$ cat config.mk
export PLATFORM = ihp-sg13g2
export DESIGN_NAME = fetch_ctrl_flat
export DESIGN_NICKNAME = d
export VERILOG_FILES = /design/src/rtl/fetch_ctrl_if.sv /design/src/rtl/fetch_ctrl.sv /design/src/flat_wrapper.sv
export SDC_FILE = /design/constraint.sdc
export NUM_CORES = 1
export LEC_CHECK = 0
export ABC_AREA = 1
export BUFFER_PORTS_ARGS = -buffer_cell sg13g2_buf_2
export CAP_MARGIN = 20
export CORE_MARGIN = 17
export CORE_UTILIZATION = 51
export DETAILED_ROUTE_END_ITERATION = 8
export PLACE_DENSITY_LB_ADDON = 0.15
export SYNTH_ARGS = -nofsm -noshare
export SYNTH_HDL_FRONTEND = slang
export SYNTH_SLANG_ARGS = --single-unit
$ cat constraint.sdc
create_clock -name i_Clock -period 3.8 [get_ports i_Clock]
set_clock_uncertainty 0.2 [all_clocks]
set_input_delay 0.76 -clock i_Clock [delete_from_list [all_inputs] [get_ports i_Clock]]
set_output_delay 0.76 -clock i_Clock [all_outputs]
set_load 0.02 [all_outputs]
$ cat src/rtl/fetch_ctrl_if.sv
// Instruction-memory request/acknowledge port used by the fetch sequencer.
// The master side (fetch_ctrl) owns the request and the address; the slave
// side (instruction memory) returns the acknowledge and the fetched word.
interface fetch_ctrl_if;
    logic        req;
    logic [63:0] addr;
    logic        ack;
    logic [31:0] data;

    modport master (
        output req,
        output addr,
        input  ack,
        input  data
    );

    modport slave (
        input  req,
        input  addr,
        output ack,
        output data
    );
endinterface

$ cat src/rtl/fetch_ctrl.sv
// Instruction-fetch sequencer: owns the 64-bit PC, issues one fetch at a time
// over the imem interface, holds the fetched word until decode consumes it,
// then requests PC+4 or the taken-branch target. Handles flush/redirect and a
// fetch-timeout watchdog that drops the request for one cycle and retries.
// Optional feature macro: FETCH_MISALIGN_TRAP_EN (misaligned redirect targets
// are replaced by TRAP_VECTOR and o_Misalign pulses).
module fetch_ctrl #(
    parameter logic [63:0] RESET_VECTOR = 64'h0,
    parameter int          TIMEOUT      = 16
`ifdef FETCH_MISALIGN_TRAP_EN
    ,
    parameter logic [63:0] TRAP_VECTOR  = 64'h100
`endif
) (
    input  logic          i_Clock,
    input  logic          i_Reset,
    input  logic          i_Stall,
    input  logic          i_Branch,
    input  logic          i_Zero,
    input  logic [63:0]   i_Immediate,
    input  logic          i_Flush,
    input  logic [63:0]   i_Flush_Addr,
    fetch_ctrl_if.master  imem,
    output logic [31:0]   o_Instr,
    output logic          o_Instr_Valid,
    output logic [63:0]   o_PC,
    output logic          o_Fetch_Err
`ifdef FETCH_MISALIGN_TRAP_EN
    ,
    output logic          o_Misalign
`endif
);

    typedef enum logic {
        S_FETCH = 1'b0,
        S_HOLD  = 1'b1
    } state_t;

    state_t      state, state_next;
    logic [63:0] fetch_addr, fetch_addr_next;
    logic [31:0] held_instr, held_instr_next;
    logic [63:0] held_pc, held_pc_next;
    logic [7:0]  wait_cnt, wait_cnt_next;
    logic        err_pulse, err_pulse_next;
    logic        redirect;
    logic [63:0] redirect_addr;
`ifdef FETCH_MISALIGN_TRAP_EN
    logic        misalign_pulse, misalign_pulse_next;
`endif

    localparam logic [7:0] LAST_WAIT = 8'(TIMEOUT - 1);

    // State register: every architectural register reloads here, reset first.
    always_ff @(posedge i_Clock) begin
        if (i_Reset) begin
            state      <= S_FETCH;
            fetch_addr <= RESET_VECTOR;
            held_instr <= 32'h0;
            held_pc    <= 64'h0;
            wait_cnt   <= 8'h0;
            err_pulse  <= 1'b0;
`ifdef FETCH_MISALIGN_TRAP_EN
            misalign_pulse <= 1'b0;
`endif
        end else begin
            state      <= state_next;
            fetch_addr <= fetch_addr_next;
            held_instr <= held_instr_next;
            held_pc    <= held_pc_next;
            wait_cnt   <= wait_cnt_next;
            err_pulse  <= err_pulse_next;
`ifdef FETCH_MISALIGN_TRAP_EN
            misalign_pulse <= misalign_pulse_next;
`endif
        end
    end

    // Next-state logic: flush beats everything, then ack/timeout or consume.
    always_comb begin
        state_next      = state;
        fetch_addr_next = fetch_addr;
        held_instr_next = held_instr;
        held_pc_next    = held_pc;
        wait_cnt_next   = wait_cnt;
        err_pulse_next  = 1'b0;
        redirect        = 1'b0;
        redirect_addr   = fetch_addr;
`ifdef FETCH_MISALIGN_TRAP_EN
        misalign_pulse_next = 1'b0;
`endif

        if (i_Flush) begin
            state_next    = S_FETCH;
            wait_cnt_next = 8'h0;
            redirect      = 1'b1;
            redirect_addr = i_Flush_Addr;
        end else begin
            case (state)
                S_FETCH: begin
                    // During the error cycle the request is dropped, so an
                    // ack is meaningless and the counter stays cleared.
                    if (!err_pulse) begin
                        if (imem.ack) begin
                            state_next      = S_HOLD;
                            held_instr_next = imem.data;
                            held_pc_next    = fetch_addr;
                            wait_cnt_next   = 8'h0;
                        end else if (wait_cnt == LAST_WAIT) begin
                            err_pulse_next = 1'b1;
                            wait_cnt_next  = 8'h0;
                        end else begin
                            wait_cnt_next = wait_cnt + 8'd1;
                        end
                    end
                end
                S_HOLD: begin
                    if (!i_Stall) begin
                        state_next    = S_FETCH;
                        wait_cnt_next = 8'h0;
                        redirect      = 1'b1;
                        redirect_addr = (i_Branch && i_Zero) ? (held_pc + i_Immediate)
                                                             : (held_pc + 64'd4);
                    end
                end
                default: begin
                    state_next = S_FETCH;
                end
            endcase
        end

        if (redirect) begin
            fetch_addr_next = redirect_addr;
`ifdef FETCH_MISALIGN_TRAP_EN
            if (redirect_addr[1:0] != 2'b00) begin
                fetch_addr_next     = TRAP_VECTOR;
                misalign_pulse_next = 1'b1;
            end
`endif
        end
    end

    // Outputs are decoded straight from the registered state.
    always_comb begin
        imem.req      = (state == S_FETCH) && !err_pulse;
        imem.addr     = fetch_addr;
        o_Instr       = held_instr;
        o_PC          = held_pc;
        o_Instr_Valid = (state == S_HOLD);
        o_Fetch_Err   = err_pulse;
`ifdef FETCH_MISALIGN_TRAP_EN
        o_Misalign    = misalign_pulse;
`endif
    end

endmodule

$ cat src/flat_wrapper.sv
// flat-port wrapper written by rule: the top's interface ports become plain ports
module fetch_ctrl_flat 
#(
    parameter logic [63:0] RESET_VECTOR = 64'h0,
    parameter int          TIMEOUT      = 16

)
  (i_Clock, i_Reset, i_Stall, i_Branch, i_Zero, i_Immediate, i_Flush, i_Flush_Addr, o_Instr, o_Instr_Valid, o_PC, o_Fetch_Err, imem_req, imem_addr, imem_ack, imem_data);
  fetch_ctrl_if imem_i ();
  input  logic i_Clock;
  input  logic i_Reset;
  input  logic i_Stall;
  input  logic i_Branch;
  input  logic i_Zero;
  input  logic [63:0] i_Immediate;
  input  logic i_Flush;
  input  logic [63:0] i_Flush_Addr;
  output logic [31:0] o_Instr;
  output logic o_Instr_Valid;
  output logic [63:0] o_PC;
  output logic o_Fetch_Err;
  output wire logic [$bits(imem_i.req)-1:0] imem_req;
  output wire logic [$bits(imem_i.addr)-1:0] imem_addr;
  input wire logic [$bits(imem_i.ack)-1:0] imem_ack;
  input wire logic [$bits(imem_i.data)-1:0] imem_data;
  assign imem_req = imem_i.req;
  assign imem_addr = imem_i.addr;
  assign imem_i.ack = imem_ack;
  assign imem_i.data = imem_data;
  fetch_ctrl #(.RESET_VECTOR(RESET_VECTOR), .TIMEOUT(TIMEOUT)) u_core (.i_Clock(i_Clock), .i_Reset(i_Reset), .i_Stall(i_Stall), .i_Branch(i_Branch), .i_Zero(i_Zero), .i_Immediate(i_Immediate), .i_Flush(i_Flush), .i_Flush_Addr(i_Flush_Addr), .imem(imem_i), .o_Instr(o_Instr), .o_Instr_Valid(o_Instr_Valid), .o_PC(o_PC), .o_Fetch_Err(o_Fetch_Err));
endmodule
==> results of run 1 <==
worst max-delay path: cells and delay by family, from the launching register on:
| kind | cells | cell delay, ps |
|---|---|---|
| buf+inv | 3 | 240 |
| compound gates | 2 | 170 |
| flops | 1 | 190 |
| simple gates | 33 | 3410 |
metrics by stage:
step / instance area, µm² / setup TNS, ps
floorplan: 23600 / -852
global placement: 27100 / -1860
detailed placement: 27100 / -3020
CTS: 29900 / -2650
global route: 29600 / -15420
finish: 29600 / -8170
sequential cells by signal (all words and copies together), names as in the netlist:
signal	flops
u_core.imem.addr	64
u_core.o_PC	64
u_core.o_Instr	32
u_core.wait_cnt	8
u_core.o_Fetch_Err	1
u_core.o_Instr_Valid	1
cell families (layout without fill, tap and decap cells):
group,count (synthesis),count (layout),share of synthesized area [%]
and+or+nand+nor,666,666,24.4
AOI/OAI and AO/OA,630,630,26.3
other,1,170,0.0325
DFF,170,170,37.3
buffers and inverters,375,961,10.6
xor gates and xnor gates,21,21,1.37
synth_stat cells (15+ instances only):
cell type	number
nand3_1	90
xnor2_1	17
nand2_1	261
nor3_1	15
a21o_1	24
and2_1	18
inv_1	256
nor2_1	172
nand2b_1	33
a21oi_1	335
buf_1	99
nor2b_1	23
o21ai_1	254
dfrbpq_1	170
worst max-delay path by stage:
stage / start / to / slack [ps] / depth (start not counted)
6_report: u_core.o_PC[2] / u_core.imem.addr[53] / -580 / 38
5_1_grt: u_core.o_PC[2] / u_core.imem.addr[59] / -880 / 39
4_1_cts: u_core.o_PC[3] / u_core.imem.addr[55] / -180 / 39
3_5_place_dp: i_Immediate[0] / u_core.imem.addr[63] / -290 / 45
3_3_place_gp: i_Immediate[0] / u_core.imem.addr[63] / -210 / 45
2_1_floorplan: u_core.o_PC[3] / u_core.imem.addr[57] / -190 / 45
metal layers:
metal,up-vias,routed length (µm)
Metal3,735,28900
Metal5,-,39
Metal1,7559,-
Metal4,14,5500
Metal2,6893,30800
power by group through the flow:
stage	Clock (mW)	Sequential (mW)	Combinational, mW
final	1.90	2.64	0.808
after global routing	1.99	2.65	0.893
after CTS	1.91	2.64	0.783
after detailed placement	0	2.66	0.774
after global placement	0	2.66	0.764
after floorplan	0	2.69	0.429
layout make-up:
cell class	count	area, µm²
clock buffers	50	1510
clock inverters	10	54.4
fillers	2228	13000
inverters	259	1430
multi-input cells	1317	11700
flip-flops and latches	170	8330
tie cells	170	1230
repair buffers	642	5290
what timing repair did:
| item | CTS | global route |
|---|---|---|
| setup buffers | 164 | 28 |
| endpoints found under the setup margin | 14 | 32 |
| hold buffers | 0 | 0 |
| gates resized for setup | 16 | 20 |
| hold endpoints to repair | 0 | 0 |
| pin swaps | 15 | 39 |
==> results.ini, run 1 <==
[status]
status = finished, violations left
violations = max-fanout violations, negative setup slack

[synth]
syn_area_mm2 = 0.0223
ys_ff_latch = 170
ys.flop_type = dfrbpq_1
yosysSeqAreaShare_pct = 37.3
yosysWarnings = 1
avgSynthCellArea_um2 = 12.0
yosysTopAreaCell = dfrbpq_1
ys_types = 34
synth_cells = 1863
yosysTopAreaCellShare_pct = 37.3
ys_top_cells_by_area = dfrbpq_1 (37%), a21oi_1 (14%), o21ai_1 (10%)

[power]
p_clk_share_pct = 35.6
p_sw_mw = 1.24
internal_power_mw = 4.11
vdd_drop_max_uv = 5050
p_leak_nw = 972
p_total_mw = 5.35
power.density_mw_per_mm2 = 181
swShare_pct = 23.1
p_seq_share_pct = 49.3
combPwrFrac_pct = 15.1

[global_routing]
grt_max_degree = 17
grtUsageTotal_pct = 14.5
grt_busiest_layer = Metal2
metal2_usage_pct = 34.5
grt_pass1_wl_mm = 101
grt_antenna_before_repair = 0
grt_pass1_vias = 15000
grt_use_metal4_pct = 2.05
overflow = 0
grt_util_metal3_pct = 23.0

[min_path]
min_path_cells = 2
hold_path_end = u_core.o_Instr[13]
min_from = u_core.o_Instr[13]
hold_path_class = reg2reg

[setup_path]
cp_data_arrival_time_ps = 4410
crit_type = reg2reg
ff2ff_setup_slack_ps = -580
max_stage_delay_ps = 230
path_common_cell = nand2_2
critPathLaunchType = flip-flop
r2r-start = u_core.o_PC[2]
critPathMaxFanout = 3
worstRegToRegCells = 38
crit-reg2reg-capture = u_core.imem.addr[53]
end_kind = flip-flop
cp.required_ps = 3840
critical-path-slowest-cell = nand4_1

[finish]
fin_util_pct = 69.4
synthToLayoutAreaGrowth_pct = 32.6
insertedDiodeCount = 0
layout.cells.non_filler = 2618
layout_common_cells = buf_2 (341), a21oi_1 (327), buf_1 (301)
drive_gt1_share_pct = 17.7
nNetsFinal = 2776
final_common_cell = buf_2

[timing]
worst_slack_ps = -576
hold_viol = 0
relSlewSlack_pct = 79.0
period_needed_ps = 4380
min_period_over_period_pct = 115
hold_ws_ps = 83.6
tightestPinTransition_ps = 525
drv_fanout = 1
rsz0062_at_grt = yes
setup_viol = 19
maxSlewViolCount = 0
max_freq_mhz = 229

[routing]
via_per_inst = 5.81
drtPass1Iterations = 5
vias = 15200
wire_per_inst_um = 24.9
drt_wl_total_mm = 65.2
drt_iter0_drc = 1091
ant_nets = 0
drc = 0

[run]
cap_violations = 0

[floorplan]
core_mm2 = 0.0426
fp.dieW_um = 243
io_pins = 330
start_util_pct = 52.4
dieArea_mm2 = 0.0592
die_h_um = 243
fp-row-count = 54
taps = 0

[cts]
cts_tree = done
htreeDepth = 5
cts_sinks = 170
root_buffer = buf_8
worstSkewPairLatency_ps = 380
path_clk_slew_ps = 30
clockBufferDepth = 3
cts_buffers = 49

[placed_design]
gp_congestion = 0.595
dp_cells = 2452
place_hpwl_mm = 49.3
portBuffers = 329
pre_cts_ws_ps = -287

(Power assumes the default switching activity.)
==> run 2, diff against run 1 <==
- CORE_MARGIN: 17 -> 25
- CTS_BUF_LIST: not set -> sg13g2_buf_8
- SKIP_LAST_GASP: not set -> 1
==> results.ini, run 2 (synthesized netlist as in run 1, its figures left out) <==
[setup_path]
critPathLaunchType = flip-flop
critPathMaxFanout = 4  ; +1
cp_data_arrival_time_ps = 4180  ; -230 ps
cp_top_family = simple AND/OR/NAND/NOR gates
worstRegToRegCells = 42  ; +11%
cp_num_buf_inv = 5  ; +2
crit_type = reg2reg
cp.required_ps = 3790  ; -50 ps
end_kind = flip-flop
path_depth = 42  ; +11%
critical-path-slowest-cell = dfrbpq_2
max_stage_delay_ps = 190  ; -40 ps
path_common_cell = nand2_2

[routing]
drt_wl_total_mm = 65.1  ; -0.15%
via_per_inst = 5.71  ; -1.7%
wire_per_inst_um = 25.4  ; +1.8%
drc = 0  ; unchanged
vias = 14700  ; -3.6%
drt_iter0_drc = 1005  ; -7.9%
ant_nets = 0  ; unchanged
drtPass1Iterations = 5  ; unchanged

[floorplan]
io_pins = 330  ; unchanged
fp.dieW_um = 259  ; +6.6%
dieArea_mm2 = 0.0672  ; +14%
taps = 0  ; unchanged
fp-row-count = 54  ; unchanged
core_mm2 = 0.0425  ; -0.23%
die_h_um = 259  ; +6.6%
start_util_pct = 52.5  ; +0.12 points

[power]
p_seq_share_pct = 53.0  ; +3.7 points
swShare_pct = 23.6  ; +0.42 points
p_clk_share_pct = 30.9  ; -4.7 points
p_sw_mw = 1.17  ; -5.3%
p_leak_nw = 986  ; +1.4%
combPwrFrac_pct = 16.1  ; +1.0 points
power.density_mw_per_mm2 = 173  ; -4.6%
vdd_drop_max_uv = 7010  ; +39%
internal_power_mw = 3.81  ; -7.5%

[cts]
clockBufferDepth = 3  ; unchanged
cts_tree = done
path_clk_slew_ps = 30  ; about the same
root_buffer = buf_8
htreeDepth = 5  ; unchanged
cts_sinks = 170  ; unchanged
cts_buffers = 49  ; unchanged
postCtsHoldBufs = 0  ; unchanged
worstSkewPairLatency_ps = 310  ; -70 ps

[placed_design]
place_hpwl_mm = 53.2  ; +7.9%
dp_cells = 2457  ; +0.20%
portBuffers = 329  ; unchanged
placed_cell_area_mm2 = 0.0271  ; +0.13%
gp_congestion = 0.599  ; +0.74%

[finish]
multi_input_area_mm2 = 0.0117  ; -0.42%
layout.cells.non_filler = 2567  ; -1.9%
nNetsFinal = 2726  ; -1.8%
insertedDiodeCount = 0  ; unchanged
layout_common_cells = buf_2 (338), a21oi_1 (330), inv_1 (266)
layout.area.seq_mm2 = 0.00833  ; unchanged
final_common_cell = buf_2
fillers = 2352  ; +5.6%
drive_gt1_share_pct = 17.5  ; -0.19 points
synthToLayoutAreaGrowth_pct = 29.3
postLayoutCellArea_mm2 = 0.0289  ; -2.5%

[timing]
min_period_over_period_pct = 110  ; -4.9 points
hold_viol = 0  ; unchanged
drv_fanout = 1  ; unchanged
tightestPinTransition_ps = 324  ; -202 ps
period_needed_ps = 4190  ; -184 ps
setup_viol = 17  ; -2
maxSlewViolCount = 0  ; unchanged
max_freq_mhz = 239  ; +4.4%
hold_ws_ps = 83.1  ; -0.444 ps
rsz0062_at_grt = yes
relSlewSlack_pct = 87.1  ; +8.0 points
worst_slack_ps = -392  ; +184 ps

[run]
cap_violations = 0  ; unchanged

[min_path]
min_path_cells = 2  ; unchanged
hold_path_class = reg2reg

[status]
status = finished, violations left
violations = max-fanout violations, negative setup slack

[global_routing]
grt_max_degree = 17  ; unchanged
grt_antenna_before_repair = 0  ; unchanged
grt_pass1_vias = 14300  ; -4.8%
overflow = 0  ; unchanged
grtUsageTotal_pct = 12.4  ; -2.2 points
grt_pass1_wl_mm = 97.6  ; -3.0%

==> run 2: what timing repair did <==
item,in CTS,in global routing
setup endpoints to repair,14,25
hold endpoints to repair,0,0
cloned,0,0
setup buffers,53,22
resized for setup,4,19
pin swaps,3,14
==> run 2: final cells by class <==
cell class | instances | share of cell area, %
clock inverters | 10 | 0.189
tie cells | 170 | 4.28
flip-flops and latches | 170 | 28.9
inverters | 259 | 4.92
clock buffers | 49 | 4.01
multi-input cells | 1317 | 40.5
repair buffers | 592 | 17.2
==> run 2: per-layer routing <==
layer	vias up	wire length (µm)	GRT usage (%)
Metal1	7462	-	-
Metal2	6619	31100	29.1
Metal3	562	29500	20.2
Metal4	15	4480	1.12
Metal5	-	62	0
==> run 2: worst register-to-register path, delay by kind of cell, from the launching register on <==
family,cells,stage delay [ps]
AOI/OAI and AO/OA,3,190
DFF,1,190
and+or+nand+nor,34,3070
buffers and inverters,5,460
==> run 2: power groups by stage <==
stage,Clock [mW],Sequential (mW),Combinational [mW]
floorplan,0,2.69,0.429
global placement,0,2.66,0.771
detailed placement,0,2.66,0.783
CTS,1.55,2.64,0.788
global route,1.63,2.65,0.888
finish,1.54,2.64,0.803
==> run 2: final timing paths <==
path | slack, ps | from | endpoint
max | -390 | u_core.o_PC[2] | u_core.imem.addr[57]
min | 80 | u_core.o_Instr[10] | u_core.o_Instr[10]
max reg2reg | -390 | u_core.o_PC[2] | u_core.imem.addr[57]
min reg2reg | 80 | u_core.o_Instr[10] | u_core.o_Instr[10]
==> run 2: metrics by stage <==
step           power (mW)  setup TNS, ps  util, %  setup WS [ps]
3_5_place_dp         3.44          -3760     63.8           -328
4_1_cts              4.98          -3300     67.7           -224
5_1_grt              5.17         -11140     67.9           -735
3_3_place_gp         3.43          -2450     63.8           -259
2_1_floorplan        3.12           -852        -           -194
6_report             4.98          -4790     67.9           -392
==> run 3, diff against run 2 <==
- PLACE_DENSITY: not set -> 0.83
- PLACE_DENSITY_LB_ADDON: 0.15 -> not set
==> results.ini, run 3 (synthesized netlist as in run 1, its figures left out) <==
[setup_path]
ff2ff_setup_slack_ps = -440  ; -50 ps
crit_type = reg2reg
cp_data_arrival_time_ps = 4220  ; +40 ps
critPathLaunchType = flip-flop
path_common_cell = nand2_2
cp.required_ps = 3780  ; about the same
max_stage_delay_ps = 190  ; about the same
end_kind = flip-flop
critical-path-slowest-cell = dfrbpq_2
critPathMaxFanout = 3  ; -1

[power]
p_leak_nw = 1010  ; +2.6%
vdd_drop_max_uv = 3380  ; -52%
power.density_mw_per_mm2 = 173  ; +0.52%

[status]
violations = max-fanout violations, negative setup slack
status = finished, violations left

[placed_design]
gp_congestion = 0.609  ; +1.7%
pre_cts_ws_ps = -357  ; -29.0 ps
dp_cells = 2456  ; -0.041%
place_hpwl_mm = 54.4  ; +2.2%
portBuffers = 329  ; unchanged

[routing]
vias = 15100  ; +3.2%
drt_iter0_drc = 1252  ; +25%
wire_per_inst_um = 26.0  ; +2.6%
drc = 0  ; unchanged
drtPass1Iterations = 5  ; unchanged
ant_nets = 0  ; unchanged
drt_wl_total_mm = 66.5  ; +2.1%
via_per_inst = 5.92  ; +3.7%

[finish]
nNetsFinal = 2713  ; -0.48%
fillers = 2201  ; -6.4%
layout.cells.non_filler = 2554  ; -0.51%
fin_util_pct = 67.8  ; about the same
layout_common_cells = buf_2 (343), a21oi_1 (327), inv_1 (265)
final_common_cell = buf_2
drive_gt1_share_pct = 18.4  ; +0.83 points
insertedDiodeCount = 0  ; unchanged
synthToLayoutAreaGrowth_pct = 29.2  ; about the same

[timing]
hold_viol = 0  ; unchanged
maxSlewViolCount = 0  ; unchanged
setup_viol = 19  ; +2
period_needed_ps = 4240  ; +48.2 ps
rsz0062_at_grt = yes
worst_slack_ps = -440  ; -48.2 ps
tightestPinTransition_ps = 596  ; +273 ps
drv_fanout = 1  ; unchanged
fin_setup_tns_ps = -5680  ; -887 ps
min_period_over_period_pct = 112  ; +1.3 points
relSlewSlack_pct = 76.2  ; -11 points
max_freq_mhz = 236  ; -1.1%

[floorplan]
die_h_um = 259  ; unchanged
core_mm2 = 0.0425  ; unchanged
fp-row-count = 54  ; unchanged
start_util_pct = 52.5  ; unchanged
dieArea_mm2 = 0.0672  ; unchanged
taps = 0  ; unchanged
io_pins = 330  ; unchanged
fp.dieW_um = 259  ; unchanged

[global_routing]
overflow = 0  ; unchanged
grt_antenna_before_repair = 0  ; unchanged
grt_pass1_wl_mm = 99.1  ; +1.6%
grtUsageTotal_pct = 12.5  ; +0.16 points
grt_pass1_vias = 14300  ; -0.31%
grt_max_degree = 17  ; unchanged

[cts]
path_clk_slew_ps = 30  ; about the same
cts_sinks = 170  ; unchanged
cts_tree = done
cts_buffers = 49  ; unchanged
htreeDepth = 5  ; unchanged
worstSkewPairLatency_ps = 310  ; about the same
clockBufferDepth = 3  ; unchanged
postCtsHoldBufs = 0  ; unchanged
root_buffer = buf_8

[min_path]
hold_path_class = reg2reg

[run]
cap_violations = 0  ; unchanged

==> run 3: cell type report <==
type	instances	area (µm²)	area share, %
multi-input combinational	1317	11800	40.8
sequential	170	8330	28.9
timing repair buffer	579	4860	16.9
inverter	259	1430	4.97
tie	170	1230	4.28
clock buffer	49	1160	4.01
clock inverter	10	54.4	0.189
==> run 3: final timing paths <==
path / startpoint / endpoint / depth (start not counted)
max reg2reg: u_core.o_PC[3] / u_core.imem.addr[55] / 41
max: u_core.o_PC[3] / u_core.imem.addr[55] / 41
min: u_core.o_Instr[23] / u_core.o_Instr[23] / 2
min reg2reg: u_core.o_Instr[23] / u_core.o_Instr[23] / 2
==> run 3: repair_timing <==
action | CTS | global route
setup endpoints to repair | 14 | 25
pin swaps | 8 | 32
gates resized for setup | 6 | 33
setup buffers | 14 | 36
==> run 3: report_power, final <==
| part | internal (mW) | switching, mW |
|---|---|---|
| combinational | 0.291 | 0.527 |
| sequential | 2.56 | 0.0748 |
| clock | 0.953 | 0.590 |
==> run 3: per-layer routing <==
metal	GRT usage (%)	wire (µm)	vias to the layer above	share of wire, %
Metal5	0	18	-	0.027
Metal3	20.3	29900	777	45
Metal4	0.285	4550	4	6.8
Metal1	-	-	7430	-
Metal2	30.5	32000	6913	48
==> run 3: through the flow <==
step | area (µm²) | total power, mW | hold slack, ps
after global routing | 28800 | 5.18 | 95.3
after global placement | 27100 | 3.43 | 73.3
after CTS | 28500 | 4.98 | 87.0
final | 28800 | 5.00 | 86.8
after detailed placement | 27100 | 3.45 | 79.6
after floorplan | 23600 | 3.12 | 75.1
==> run 3: worst max-delay path, delay by kind of cell (launching register included) <==
kind	cells	cell delay (ps)
buffers and inverters	5	440
AND/OR/NAND/NOR	34	3120
flip-flops	1	190
AO/OA/AOI/OAI	2	180
